<file path="config.mk">
export PLATFORM = asap7
export DESIGN_NAME = instr_fetch_sequencer
export DESIGN_NICKNAME = d
export VERILOG_FILES = /design/src/rtl/instr_fetch_sequencer.sv
export SDC_FILE = /design/constraint.sdc
export NUM_CORES = 1
export LEC_CHECK = 0
export ABC_AREA = 1
export ABC_CLOCK_PERIOD_IN_PS = 585
export BUFFER_PORTS_ARGS = -buffer_cell BUFx2_ASAP7_75t_R
export CAP_MARGIN = 20
export CORE_MARGIN = 1.5
export CORE_UTILIZATION = 45
export CORNER = TC
export DETAILED_ROUTE_END_ITERATION = 16
export PLACE_DENSITY = 0.71
export SYNTH_ARGS = -nofsm -noshare
export SYNTH_HDL_FRONTEND = slang
export SYNTH_SLANG_ARGS = --single-unit
</file>
<file path="constraint.sdc">
# times in ps, capacitances in fF
create_clock -name clk -period 585 [get_ports clk]
set_input_delay 117 -clock clk [delete_from_list [all_inputs] [get_ports clk]]
set_output_delay 117 -clock clk [all_outputs]
set_load 1 [all_outputs]
</file>
<file path="src/rtl/instr_fetch_sequencer.sv">
// ---------------------------------------------------------------------------
// instr_fetch_sequencer
//
// Owns the program counter of the multi-cycle core. Each instruction runs
// through one pass of IDLE -> REQ -> WAIT -> ISSUE -> EXEC: the PC is sent to
// instruction memory over a valid/ready request channel, the returned word is
// captured and offered to decode together with its address, and the sequencer
// then waits for the branch unit to report the next PC before starting again.
// A misaligned next PC parks the sequencer in FAULT until reset.
//
// Ports
//   clk, reset        rising-edge clock, asynchronous active-high reset
//   fetch_enable      permits a new fetch to start (sampled in IDLE only)
//   imem_req_*        fetch request channel (valid/ready, addr = current PC)
//   imem_resp_*       single-cycle response pulse carrying the fetched word
//   instr_valid/ready decode handshake; instr/instr_addr held until accepted
//   next_pc_valid/pc  branch unit result, consumed in EXEC only
//   misaligned_err    sticky flag, set when next_pc[1:0] != 0 was received
//   retired_count     number of instructions completed since reset (wraps)
// ---------------------------------------------------------------------------
module instr_fetch_sequencer #(
  parameter int                ADDR_W   = 32,
  parameter logic [ADDR_W-1:0] RESET_PC = {ADDR_W{1'b0}}
) (
  input  logic              clk,
  input  logic              reset,
  input  logic              fetch_enable,
  output logic              imem_req_valid,
  input  logic              imem_req_ready,
  output logic [ADDR_W-1:0] imem_req_addr,
  input  logic              imem_resp_valid,
  input  logic [31:0]       imem_resp_data,
  output logic              instr_valid,
  input  logic              instr_ready,
  output logic [31:0]       instr,
  output logic [ADDR_W-1:0] instr_addr,
  input  logic              next_pc_valid,
  input  logic [ADDR_W-1:0] next_pc,
  output logic              misaligned_err,
  output logic [31:0]       retired_count
);

  typedef enum logic [2:0] {
    IDLE  = 3'd0,
    REQ   = 3'd1,
    WAIT  = 3'd2,
    ISSUE = 3'd3,
    EXEC  = 3'd4,
    FAULT = 3'd5
  } state_t;

  state_t              state_r;
  state_t              next_state_s;
  logic [ADDR_W-1:0]   pc_r;
  logic [31:0]         instr_r;
  logic [ADDR_W-1:0]   instr_addr_r;
  logic                misaligned_err_r;
  logic [31:0]         retired_count_r;

  logic                capture_s;  // response accepted in WAIT
  logic                retire_s;   // aligned next PC accepted in EXEC
  logic                fault_s;    // misaligned next PC accepted in EXEC

  // Next-state and per-cycle action decode.
  always_comb begin
    next_state_s = state_r;
    capture_s    = 1'b0;
    retire_s     = 1'b0;
    fault_s      = 1'b0;
    case (state_r)
      IDLE: begin
        if (fetch_enable) begin
          next_state_s = REQ;
        end else begin
          next_state_s = IDLE;
        end
      end
      REQ: begin
        // imem_req_valid is implied by being in REQ.
        if (imem_req_ready) begin
          next_state_s = WAIT;
        end else begin
          next_state_s = REQ;
        end
      end
      WAIT: begin
        // Only WAIT looks at the response, so a stray pulse during REQ or
        // the acceptance cycle is never captured.
        if (imem_resp_valid) begin
          capture_s    = 1'b1;
          next_state_s = ISSUE;
        end else begin
          next_state_s = WAIT;
        end
      end
      ISSUE: begin
        if (instr_ready) begin
          next_state_s = EXEC;
        end else begin
          next_state_s = ISSUE;
        end
      end
      EXEC: begin
        if (next_pc_valid) begin
          if (next_pc[1:0] == 2'b00) begin
            retire_s     = 1'b1;
            next_state_s = IDLE;
          end else begin
            fault_s      = 1'b1;
            next_state_s = FAULT;
          end
        end else begin
          next_state_s = EXEC;
        end
      end
      FAULT: begin
        next_state_s = FAULT;
      end
      default: begin
        next_state_s = IDLE;
      end
    endcase
  end

  // State register.
  always_ff @(posedge clk or posedge reset) begin
    if (reset) begin
      state_r <= IDLE;
    end else begin
      state_r <= next_state_s;
    end
  end

  // Program counter: only an aligned branch-unit result moves it.
  always_ff @(posedge clk or posedge reset) begin
    if (reset) begin
      pc_r <= RESET_PC;
    end else if (retire_s) begin
      pc_r <= next_pc;
    end else begin
      pc_r <= pc_r;
    end
  end

  // Held instruction word and its address, loaded when the response lands.
  always_ff @(posedge clk or posedge reset) begin
    if (reset) begin
      instr_r      <= 32'h0000_0000;
      instr_addr_r <= RESET_PC;
    end else if (capture_s) begin
      instr_r      <= imem_resp_data;
      instr_addr_r <= pc_r;
    end else begin
      instr_r      <= instr_r;
      instr_addr_r <= instr_addr_r;
    end
  end

  // Sticky misalignment flag.
  always_ff @(posedge clk or posedge reset) begin
    if (reset) begin
      misaligned_err_r <= 1'b0;
    end else if (fault_s) begin
      misaligned_err_r <= 1'b1;
    end else begin
      misaligned_err_r <= misaligned_err_r;
    end
  end

  // Retired-instruction counter; wraps naturally at 2^32.
  always_ff @(posedge clk or posedge reset) begin
    if (reset) begin
      retired_count_r <= 32'h0000_0000;
    end else if (retire_s) begin
      retired_count_r <= retired_count_r + 32'd1;
    end else begin
      retired_count_r <= retired_count_r;
    end
  end

  // Request and decode valids depend only on state, keeping inputs off
  // every output path; the address comes straight from the PC register.
  assign imem_req_valid = (state_r == REQ);
  assign imem_req_addr  = pc_r;
  assign instr_valid    = (state_r == ISSUE);
  assign instr          = instr_r;
  assign instr_addr     = instr_addr_r;
  assign misaligned_err = misaligned_err_r;
  assign retired_count  = retired_count_r;

endmodule

</file>
==> results of run 1 <==
metrics by stage:
| step | power (W) | worst slack [ps] |
|---|---|---|
| after floorplan | 0.000720 | 112 |
| after global placement | 0.000858 | 184 |
| after detailed placement | 0.000863 | 182 |
| after CTS | 0.00113 | 195 |
| after global routing | 0.00116 | 179 |
| final | 0.00112 | 193 |
worst register-to-register path, stage delays in order (launching register included):
cell,delay (ps)
DFFASRHQNx1,85
INVx2,21
AND3x1,27
BUFx3,47
NAND2x2,81
BUFx3,72
NOR2x1,20
AO21x1,20
area by class of cell:
| cell class | count | area (sq um) |
|---|---|---|
| timing repair buffer | 206 | 15.3 |
| tap | 108 | 3.15 |
| multi-input combinational | 380 | 38.4 |
| fill | 1200 | 90.9 |
| tie | 132 | 5.77 |
| clock buffer | 20 | 3.85 |
| sequential | 132 | 50.0 |
| inverter | 153 | 6.81 |
| clock inverter | 12 | 1.56 |
power groups by stage:
stage	clock [W]	sequential, W	combinational [W]
floorplan	0	0.000454	0.000267
global placement	0	0.000459	0.000399
detailed placement	0	0.000460	0.000403
CTS	0.000269	0.000455	0.000405
global route	0.000278	0.000460	0.000423
finish	0.000265	0.000454	0.000398
kinds of logic after synthesis:
family                 count (synthesis)
buffers and inverters                181
other                                  1
AO/OA/AOI/OAI                        109
XOR/XNOR                              21
flip-flops                           132
AND/OR/NAND/NOR                      250
cell usage in the layout, fill, tap and decap left out, types with 3 or more instances in the layout:
master,instances
BUFx6f,3
INVx3,4
AND3x1,42
AOI21x1,8
NAND3x1,4
BUFx10,18
TIEHIx1,132
BUFx2,202
NOR2x1,132
AO21x1,95
NAND2x1,35
NOR2x2,6
INVx2,3
NAND2x2,7
NOR3x1,11
NAND3x2,6
INVx4,4
INVx1,148
XOR2x2,20
OA21x2,3
AND2x2,5
DFFASRHQNx1,132
final timing paths:
kind	start	to	depth (start not counted)
setup / recovery	state_r[1]$_DFF_PP0_	instr_addr[25]$_DFFE_PP0P_	7
hold / removal	next_pc[22]	imem_req_addr[22]$_DFFE_PP0P_	2
setup reg to reg	state_r[1]$_DFF_PP0_	instr_addr[25]$_DFFE_PP0P_	7
hold reg to reg	misaligned_err$_DFFE_PP0P_	misaligned_err$_DFFE_PP0P_	1
max in group asynchronous	reset	imem_req_addr[14]$_DFFE_PP0P_	3
min in group asynchronous	reset	imem_req_addr[29]$_DFFE_PP0P_	2
layer usage:
metal | track usage (%) | part of all wire [%] | vias up
M2 | 19.1 | 39 | 3653
M3 | 14.8 | 45 | 481
M6 | 0 | 0 | 0
M7 | 0 | 0 | -
M1 | - | - | 2609
M5 | 2.54 | 3.9 | 0
M4 | 3.18 | 11 | 105
state kept, by name, summed over array words and instances (netlist names):
| signal | count |
|---|---|
| retired_count | 32 |
| instr | 32 |
| state_r | 3 |
| imem_req_addr | 32 |
| instr_addr | 32 |
| misaligned_err | 1 |
==> impl_metrics.json, run 1 <==
{
  "post-route-period-util_pct": 67.0,
  "synth.distinct_cells": 28,
  "synth-compound-area-share_pct": 10.2,
  "p_int_w": 0.000740,
  "grt_pass1_wl_um": 3310,
  "yosys.area.top_type": "DFFASRHQNx1",
  "rows": 54,
  "final_cells": 1143,
  "die_w_um": 17.8,
  "post-cts-setup-buffers": 0,
  "static-leakage-power_nw": 83.2,
  "synth_top_cell_area_share_pct": 50.7,
  "crit_fanout": 39,
  "wl_m4_um": 244,
  "pin_count": 202,
  "outcome": "finished clean",
  "critPathMaxStageDelay_ps": 85,
  "dr.pass1.iters": 4,
  "p_seq_share_pct": 40.6,
  "cpMostUsedCell": "BUFx3",
  "finalHoldViolCount": 0,
  "drive_above_1_share_pct": 28.0,
  "die_area_sq_um": 317,
  "crit_path_end_kind": "flip-flop",
  "numCtsBuffers": 17,
  "seq_area_frac_synth_pct": 50.7,
  "final_area_sq_um": 125,
  "finalWeightedCongestion": 0.554,
  "insertion_delay_ps": 83,
  "core_sq_um": 216,
  "rsz0062_at_grt": "false",
  "gr-total-overflow": 0,
  "rrSetupSlack_ps": 193,
  "ys_warn_count": 1,
  "worstSetupPathType": "flip-flop to flip-flop",
  "hold_buffers": 0,
  "m2Wirelength_um": 837,
  "clockBufferDepth": 2,
  "drc_errors": 0,
  "yosysMostFrequentCell": "INVx1",
  "placed_cells": 1111,
  "h-tree-depth": 4,
  "drv_slew": 0,
  "syn-instance-count": 694,
  "grtUsageTotal_pct": 8.02,
  "final_util_pct": 57.9,
  "setup_viol": 0,
  "grt_max_degree": 85,
  "start_util_pct": 45.7,
  "yosys-top-cells-count": "INVx1 (149), DFFASRHQNx1 (132), NOR2x1 (132)",
  "clkTransAtPathRegs_ps": 17,
  "area_growth_pct": 26.5,
  "synth_comb_area_leader": "simple AND/OR/NAND/NOR gates",
  "die_h_um": 17.8,
  "cts_sinks": 132,
  "drt-initial-drc-count": 122,
  "ys_seq_elements": 132,
  "dpl-instance-area_sq_um": 119,
  "critPathTopFamily": "buffers and inverters",
  "pwr-share-comb_pct": 35.6,
  "synth-xor-area-share_pct": 3.43,
  "fin_setup_tns_ps": 0,
  "clk_root_buffer_cell": "BUFx4",
  "routed_via_density": 5.99,
  "syn_avg_cell_area_sq_um": 0.142,
  "synth_adder_area_share_pct": 0,
  "fin_nets": 1093,
  "synth_ff_type": "DFFASRHQNx1",
  "required_ps": 647,
  "cts_tree": "done",
  "power_frac_clock_pct": 23.8,
  "slew_headroom_pct": 33.7,
  "worst_hold_slack_ps": 53.2,
  "grt_pass1_vias": 6172,
  "wl_m3_um": 965,
  "diodes": 0,
  "period_needed_ps": 392,
  "tightest_slew_ps": 212,
  "slowest_stage": "DFFASRHQNx1",
  "portBuffers": 201,
  "cp_cell_sequence": "INVx2 > AND3x1 > BUFx3 > NAND2x2 > BUFx3 > NOR2x1 > AO21x1",
  "wl_per_cell_um": 1.87,
  "async_flop_share_pct": 100,
  "power_per_cell_area_mw_per_mm2": 8950,
  "syn_area_sq_um": 98.7,
  "dp_hpwl_um": 1630,
  "synth-simple-area-share_pct": 25.3,
  "skew_ps": 5.51,
  "vdd_drop_max_mv": 3.25,
  "path_buf_inv": 3,
  "startpoint_type": "flip-flop",
  "ant_nets": 0,
  "num_vias": 6848,
  "maxCapViolCount": 0,
  "post_cts_resized": 0,
  "worstPathArrival_ps": 454,
  "switchingPower_w": 0.000377,
  "wirelength_um": 2130,
  "synthTopCellsByArea": "DFFASRHQNx1 (51%), NOR2x1 (12%), AO21x1 (8.4%)",
  "timing.fmax_mhz": 2550,
  "hold_class": "input pin to flip-flop",
  "sw_frac_of_total_pct": 33.8
}
No activity file was read; power rests on OpenSTA's default activity.
==> inputs of run 2 (changes only) <==
--- a/config.mk
+++ b/config.mk
@@ -5,15 +5,15 @@
 export SDC_FILE = /design/constraint.sdc
 export NUM_CORES = 1
 export LEC_CHECK = 0
-export ABC_AREA = 1
-export ABC_CLOCK_PERIOD_IN_PS = 585
+export ABC_AREA = 0
+export ABC_CLOCK_PERIOD_IN_PS = 350
 export BUFFER_PORTS_ARGS = -buffer_cell BUFx2_ASAP7_75t_R
 export CAP_MARGIN = 20
 export CORE_MARGIN = 1.5
 export CORE_UTILIZATION = 45
 export CORNER = TC
 export DETAILED_ROUTE_END_ITERATION = 16
-export PLACE_DENSITY = 0.71
+export PLACE_DENSITY = 0.74
 export SYNTH_ARGS = -nofsm -noshare
 export SYNTH_HDL_FRONTEND = slang
 export SYNTH_SLANG_ARGS = --single-unit
==> constraint.sdc (replaced) <==
# times in ps, capacitances in fF
create_clock -name clk -period 350 [get_ports clk]
set_input_delay 70 -clock clk [delete_from_list [all_inputs] [get_ports clk]]
set_output_delay 70 -clock clk [all_outputs]
set_load 1 [all_outputs]
==> run 2 against run 1 <==
Total power up 51%; count of clock-buffer cells in the layout up 2; via count down 9.2%; utilization up 2.7 points; sequential share of layout area up 3.0 points; sequential power up 43%; highest routed layer unchanged.
==> impl_metrics.json, run 2 <==
{
  "fin_setup_tns_ps": 0,
  "core_sq_um": 192,
  "drv_slew": 0,
  "tightest_slew_ps": 174,
  "yosysMostFrequentCell": "INVx1",
  "cts_sinks": 132,
  "wl_m4_um": 212,
  "yosys-top-cells-count": "INVx1 (135), DFFASRHQNx1 (132), OA21x2 (95)",
  "ys_warn_count": 1,
  "grtUsageTotal_pct": 7.93,
  "grt_max_degree": 67,
  "dp_hpwl_um": 1430,
  "m2Wirelength_um": 673,
  "synth_top_cell_area_share_pct": 57.1,
  "seq_area_frac_synth_pct": 57.1,
  "timing.fmax_mhz": 2950,
  "finalWeightedCongestion": 0.540,
  "area_growth_pct": 32.6,
  "wirelength_um": 1890,
  "crit_path_end_kind": "flip-flop",
  "r2r-start": "state_r[0]$_DFF_PP0_",
  "startpoint_type": "flip-flop",
  "post-cts-setup-buffers": 0,
  "fin_nets": 991,
  "synth_ff_type": "DFFASRHQNx1",
  "drive_above_1_share_pct": 43.6,
  "drt-initial-drc-count": 110,
  "required_ps": 413,
  "synthTopCellsByArea": "DFFASRHQNx1 (57%), OA21x2 (11%), INVx1 (6.7%)",
  "clk_root_buffer_cell": "BUFx4",
  "numCtsBuffers": 17,
  "post_cts_resized": 0,
  "drc_errors": 0,
  "skew_ps": 5.74,
  "power_w": 0.00169,
  "start_util_pct": 45.7,
  "routed_via_density": 6.01,
  "rrSetupSlack_ps": 12,
  "wl_m3_um": 875,
  "grt_pass1_vias": 5809,
  "critPathCapture": "imem_req_addr[3]$_DFFE_PP0P_",
  "maxCapViolCount": 0,
  "gr-total-overflow": 0,
  "slew_headroom_pct": 45.6,
  "rsz0062_at_grt": "false",
  "rows": 51,
  "final_area_sq_um": 116,
  "worstPathArrival_ps": 401,
  "finalHoldViolCount": 0,
  "hold_buffers": 0,
  "num_vias": 6220,
  "static-leakage-power_nw": 93.0,
  "final_cells": 1035,
  "clockBufferDepth": 2,
  "final_common_cell": "BUFx2",
  "syn-instance-count": 584,
  "outcome": "finished clean",
  "cts_tree": "done",
  "h-tree-depth": 4,
  "syn_avg_cell_area_sq_um": 0.150,
  "dpl-instance-area_sq_um": 110,
  "ys_seq_elements": 132,
  "die_w_um": 17.0,
  "die_h_um": 17.0,
  "r2r-end": "imem_req_addr[3]$_DFFE_PP0P_",
  "ant_nets": 0,
  "grt_pass1_wl_um": 2910,
  "portBuffers": 201,
  "hold_class": "input pin to asynchronous set/reset pin",
  "placed_cells": 1003,
  "wl_per_cell_um": 1.82,
  "diodes": 0,
  "synth.distinct_cells": 21,
  "crit_fanout": 66,
  "worst-r2r-cell-count": 5,
  "yosys.area.top_type": "DFFASRHQNx1",
  "cp-startpoint": "state_r[0]$_DFF_PP0_",
  "vdd_drop_max_mv": 4.16,
  "clkTransAtPathRegs_ps": 15,
  "insertion_delay_ps": 83,
  "final_cell_mix": "BUFx2 (201), INVx1 (134), DFFASRHQNx1 (132), TIEHIx1 (132), OA21x2 (95)",
  "period_needed_ps": 338,
  "die_area_sq_um": 288,
  "setup_viol": 0,
  "pin_count": 202,
  "dr.pass1.iters": 3,
  "async_flop_share_pct": 100,
  "syn_area_sq_um": 87.7,
  "power_per_cell_area_mw_per_mm2": 14500,
  "worstSetupPathType": "flip-flop to flip-flop",
  "post-route-period-util_pct": 96.7
}
run 2: through the flow:
stage,hold WS [ps],worst slack (ps),util (%)
2_1_floorplan,67.1,42.1,-
3_3_place_gp,65.6,10.5,57.6
3_5_place_dp,66.6,7.89,57.6
4_1_cts,3.33,21.3,60.6
5_1_grt,0.533,8.71,60.6
6_report,2.65,11.5,60.6
run 2: report_power, final:
part           internal, W  switching [W]  leakage, nW
sequential        0.000585      0.0000660         24.2
clock             0.000271       0.000196         7.71
combinational     0.000306       0.000263         61.1
total              0.00116       0.000525         93.0
run 2: cell type report:
type,count,area [sq um]
Tie cell,132,5.77
Fill cell,1027,75.7
Inverter,135,5.93
Tap cell,102,2.97
Clock buffer,22,4.33
Sequential cell,132,50.0
Multi-Input combinational cell,292,29.9
Timing Repair Buffer,210,15.8
Clock inverter,10,1.44
run 2: worst min path at each step:
stage	from	end	slack, ps	cells past startpoint
finish	reset	instr[13]$_DFFE_PP0P_	3	2
global route	reset	instr[13]$_DFFE_PP0P_	0.5	2
CTS	reset	instr[13]$_DFFE_PP0P_	3	2
detailed placement	retired_count[31]$_DFFE_PP0P_	retired_count[31]$_DFFE_PP0P_	67	2
global placement	retired_count[31]$_DFFE_PP0P_	retired_count[31]$_DFFE_PP0P_	66	2
floorplan	retired_count[31]$_DFFE_PP0P_	retired_count[31]$_DFFE_PP0P_	67	2
run 2: kinds of logic after synthesis:
| group | count (synthesis) | share of synthesized area (%) |
|---|---|---|
| AOI/OAI and AO/OA | 102 | 11.9 |
| xor gates and xnor gates | 30 | 5.56 |
| buffers and inverters | 159 | 8.75 |
| DFF | 132 | 57.1 |
| other | 1 | 0.0499 |
| and+or+nand+nor | 160 | 16.7 |
run 2: metal layers:
layer  global-route usage (%)  share of wire (%)
M6                          0                  0
M2                       17.2                 36
M7                          0                  0
M3                       15.0                 46
M4                       3.41                 11
M5                       3.59                6.7
run 2: worst max-delay path, stage by stage (launching register included):
cell	delay [ps]
DFFASRHQNx1	78
NAND2x1	18
OR4x1	69
BUFx6f	44
NAND2x1	33
OA21x2	26
==> inputs of run 3 (changes only) <==
--- a/config.mk
+++ b/config.mk
@@ -6,14 +6,12 @@
 export NUM_CORES = 1
 export LEC_CHECK = 0
 export ABC_AREA = 0
-export ABC_CLOCK_PERIOD_IN_PS = 350
 export BUFFER_PORTS_ARGS = -buffer_cell BUFx2_ASAP7_75t_R
 export CAP_MARGIN = 20
-export CORE_MARGIN = 1.5
-export CORE_UTILIZATION = 45
+export CORE_UTILIZATION = 48
 export CORNER = TC
 export DETAILED_ROUTE_END_ITERATION = 16
-export PLACE_DENSITY = 0.74
+export PLACE_DENSITY = 0.78
 export SYNTH_ARGS = -nofsm -noshare
 export SYNTH_HDL_FRONTEND = slang
 export SYNTH_SLANG_ARGS = --single-unit
==> run 3 against run 2 <==
Clock power down 6.6%; die area down 16%; highest routed layer unchanged; routed wire length down 5.3%; final area down 0.77%; total power down 2.1%.
==> impl_metrics.json, run 3 (same netlist as run 2, synthesis figures left out) <==
{
  "area_growth_pct": 31.5,
  "timing.fmax_mhz": 2990,
  "diodes": 0,
  "grt_pass1_vias": 5699,
  "wl_m4_um": 184,
  "die_h_um": 15.5,
  "num_vias": 6161,
  "insertion_delay_ps": 82,
  "power_per_cell_area_mw_per_mm2": 14300,
  "gr-total-overflow": 0,
  "post-route-period-util_pct": 95.5,
  "cts_sinks": 132,
  "tightest_slew_ps": 150,
  "numCtsBuffers": 17,
  "worstPathArrival_ps": 395,
  "rsz0062_at_grt": "false",
  "wl_m3_um": 819,
  "ant_nets": 0,
  "skew_ps": 5.01,
  "crit_fanout": 61,
  "die_area_sq_um": 241,
  "cts_tree": "done",
  "crit_path_end_kind": "flip-flop",
  "start_util_pct": 49.3,
  "slew_headroom_pct": 53.3,
  "clk_root_buffer_cell": "BUFx4",
  "setup_viol": 0,
  "period_needed_ps": 334,
  "grt_max_degree": 63,
  "required_ps": 411,
  "final_util_pct": 64.8,
  "wl_per_cell_um": 1.73,
  "drv_slew": 0,
  "power_w": 0.00165,
  "startpoint_type": "flip-flop",
  "core_sq_um": 178,
  "hold_class": "input pin to asynchronous set/reset pin",
  "pin_count": 202,
  "h-tree-depth": 4,
  "outcome": "finished clean",
  "routed_via_density": 5.97,
  "grtUsageTotal_pct": 9.11,
  "finalHoldViolCount": 0,
  "rows": 49,
  "post_cts_resized": 0,
  "finalWeightedCongestion": 0.556,
  "top_layer": "M5",
  "maxCapViolCount": 0,
  "post-cts-setup-buffers": 0,
  "portBuffers": 201,
  "m2Wirelength_um": 673,
  "die_w_um": 15.5,
  "fin_nets": 992,
  "drc_errors": 0,
  "vdd_drop_max_mv": 4.11,
  "clkTransAtPathRegs_ps": 15,
  "dr.pass1.iters": 4,
  "clockBufferDepth": 2,
  "drt-initial-drc-count": 210,
  "static-leakage-power_nw": 92.6,
  "hold_buffers": 0,
  "fin_setup_tns_ps": 0,
  "dp_hpwl_um": 1330,
  "final_cell_mix": "BUFx2 (201), INVx1 (134), DFFASRHQNx1 (132), TIEHIx1 (132), OA21x2 (95)",
  "worstSetupPathType": "flip-flop to flip-flop",
  "wirelength_um": 1790,
  "final_common_cell": "BUFx2",
  "drive_above_1_share_pct": 43.7,
  "grt_pass1_wl_um": 2830
}
==> run 3: layer usage <==
metal / vias up / track usage [%]
M7: - / 0
M6: 0 / 0
M5: 0 / 4.22
M4: 129 / 3.02
M3: 431 / 16.8
M2: 3266 / 21.2
M1: 2335 / -
==> run 3: layout make-up <==
class	count	area, sq um
clock inverters	13	1.22
inverters	135	5.93
tie cells	132	5.77
clock buffers	19	3.75
repair buffers	211	15.8
fillers	992	62.6
multi-input cells	292	29.9
flip-flops and latches	132	50.0
well taps	98	2.86
==> run 3: through the flow <==
stage          std cells  setup slack (ps)  cell area [sq um]  hold slack, ps
2_1_floorplan        715              42.1               93.4            67.1
3_3_place_gp        1000              12.3                110            65.9
3_5_place_dp        1000              10.9                110            68.5
4_1_cts             1032              24.5                115            6.87
5_1_grt             1032              12.0                115            3.41
6_report            1032              15.6                115            9.44
==> run 3: path summary, 6_finish.rpt <==
check | slack (ps) | start | depth (start not counted) | end
min in group clk | 10 | next_pc[19] | 2 | imem_req_addr[19]$_DFFE_PP0P_
max in group asynchronous | 233 | reset | 3 | instr[4]$_DFFE_PP0P_
setup / recovery | 16 | state_r[0]$_DFF_PP0_ | 5 | imem_req_addr[3]$_DFFE_PP0P_
hold reg to reg | 68 | retired_count[31]$_DFFE_PP0P_ | 2 | retired_count[31]$_DFFE_PP0P_
hold / removal | 9 | reset | 2 | retired_count[6]$_DFFE_PP0P_
setup reg to reg | 16 | state_r[0]$_DFF_PP0_ | 5 | imem_req_addr[3]$_DFFE_PP0P_
==> run 3: power breakdown <==
group,total (W),switching (W),internal [W]
sequential,0.000649,0.0000643,0.000585
clock,0.000436,0.000196,0.000240
combinational,0.000566,0.000261,0.000305
==> run 3: worst max-delay path, stage by stage (launching register included) <==
cell and delay [ps]:
DFFASRHQNx1 76, NAND2x1 17, OR4x1 70, BUFx10 47, NAND2x1 31, OA21x2 26
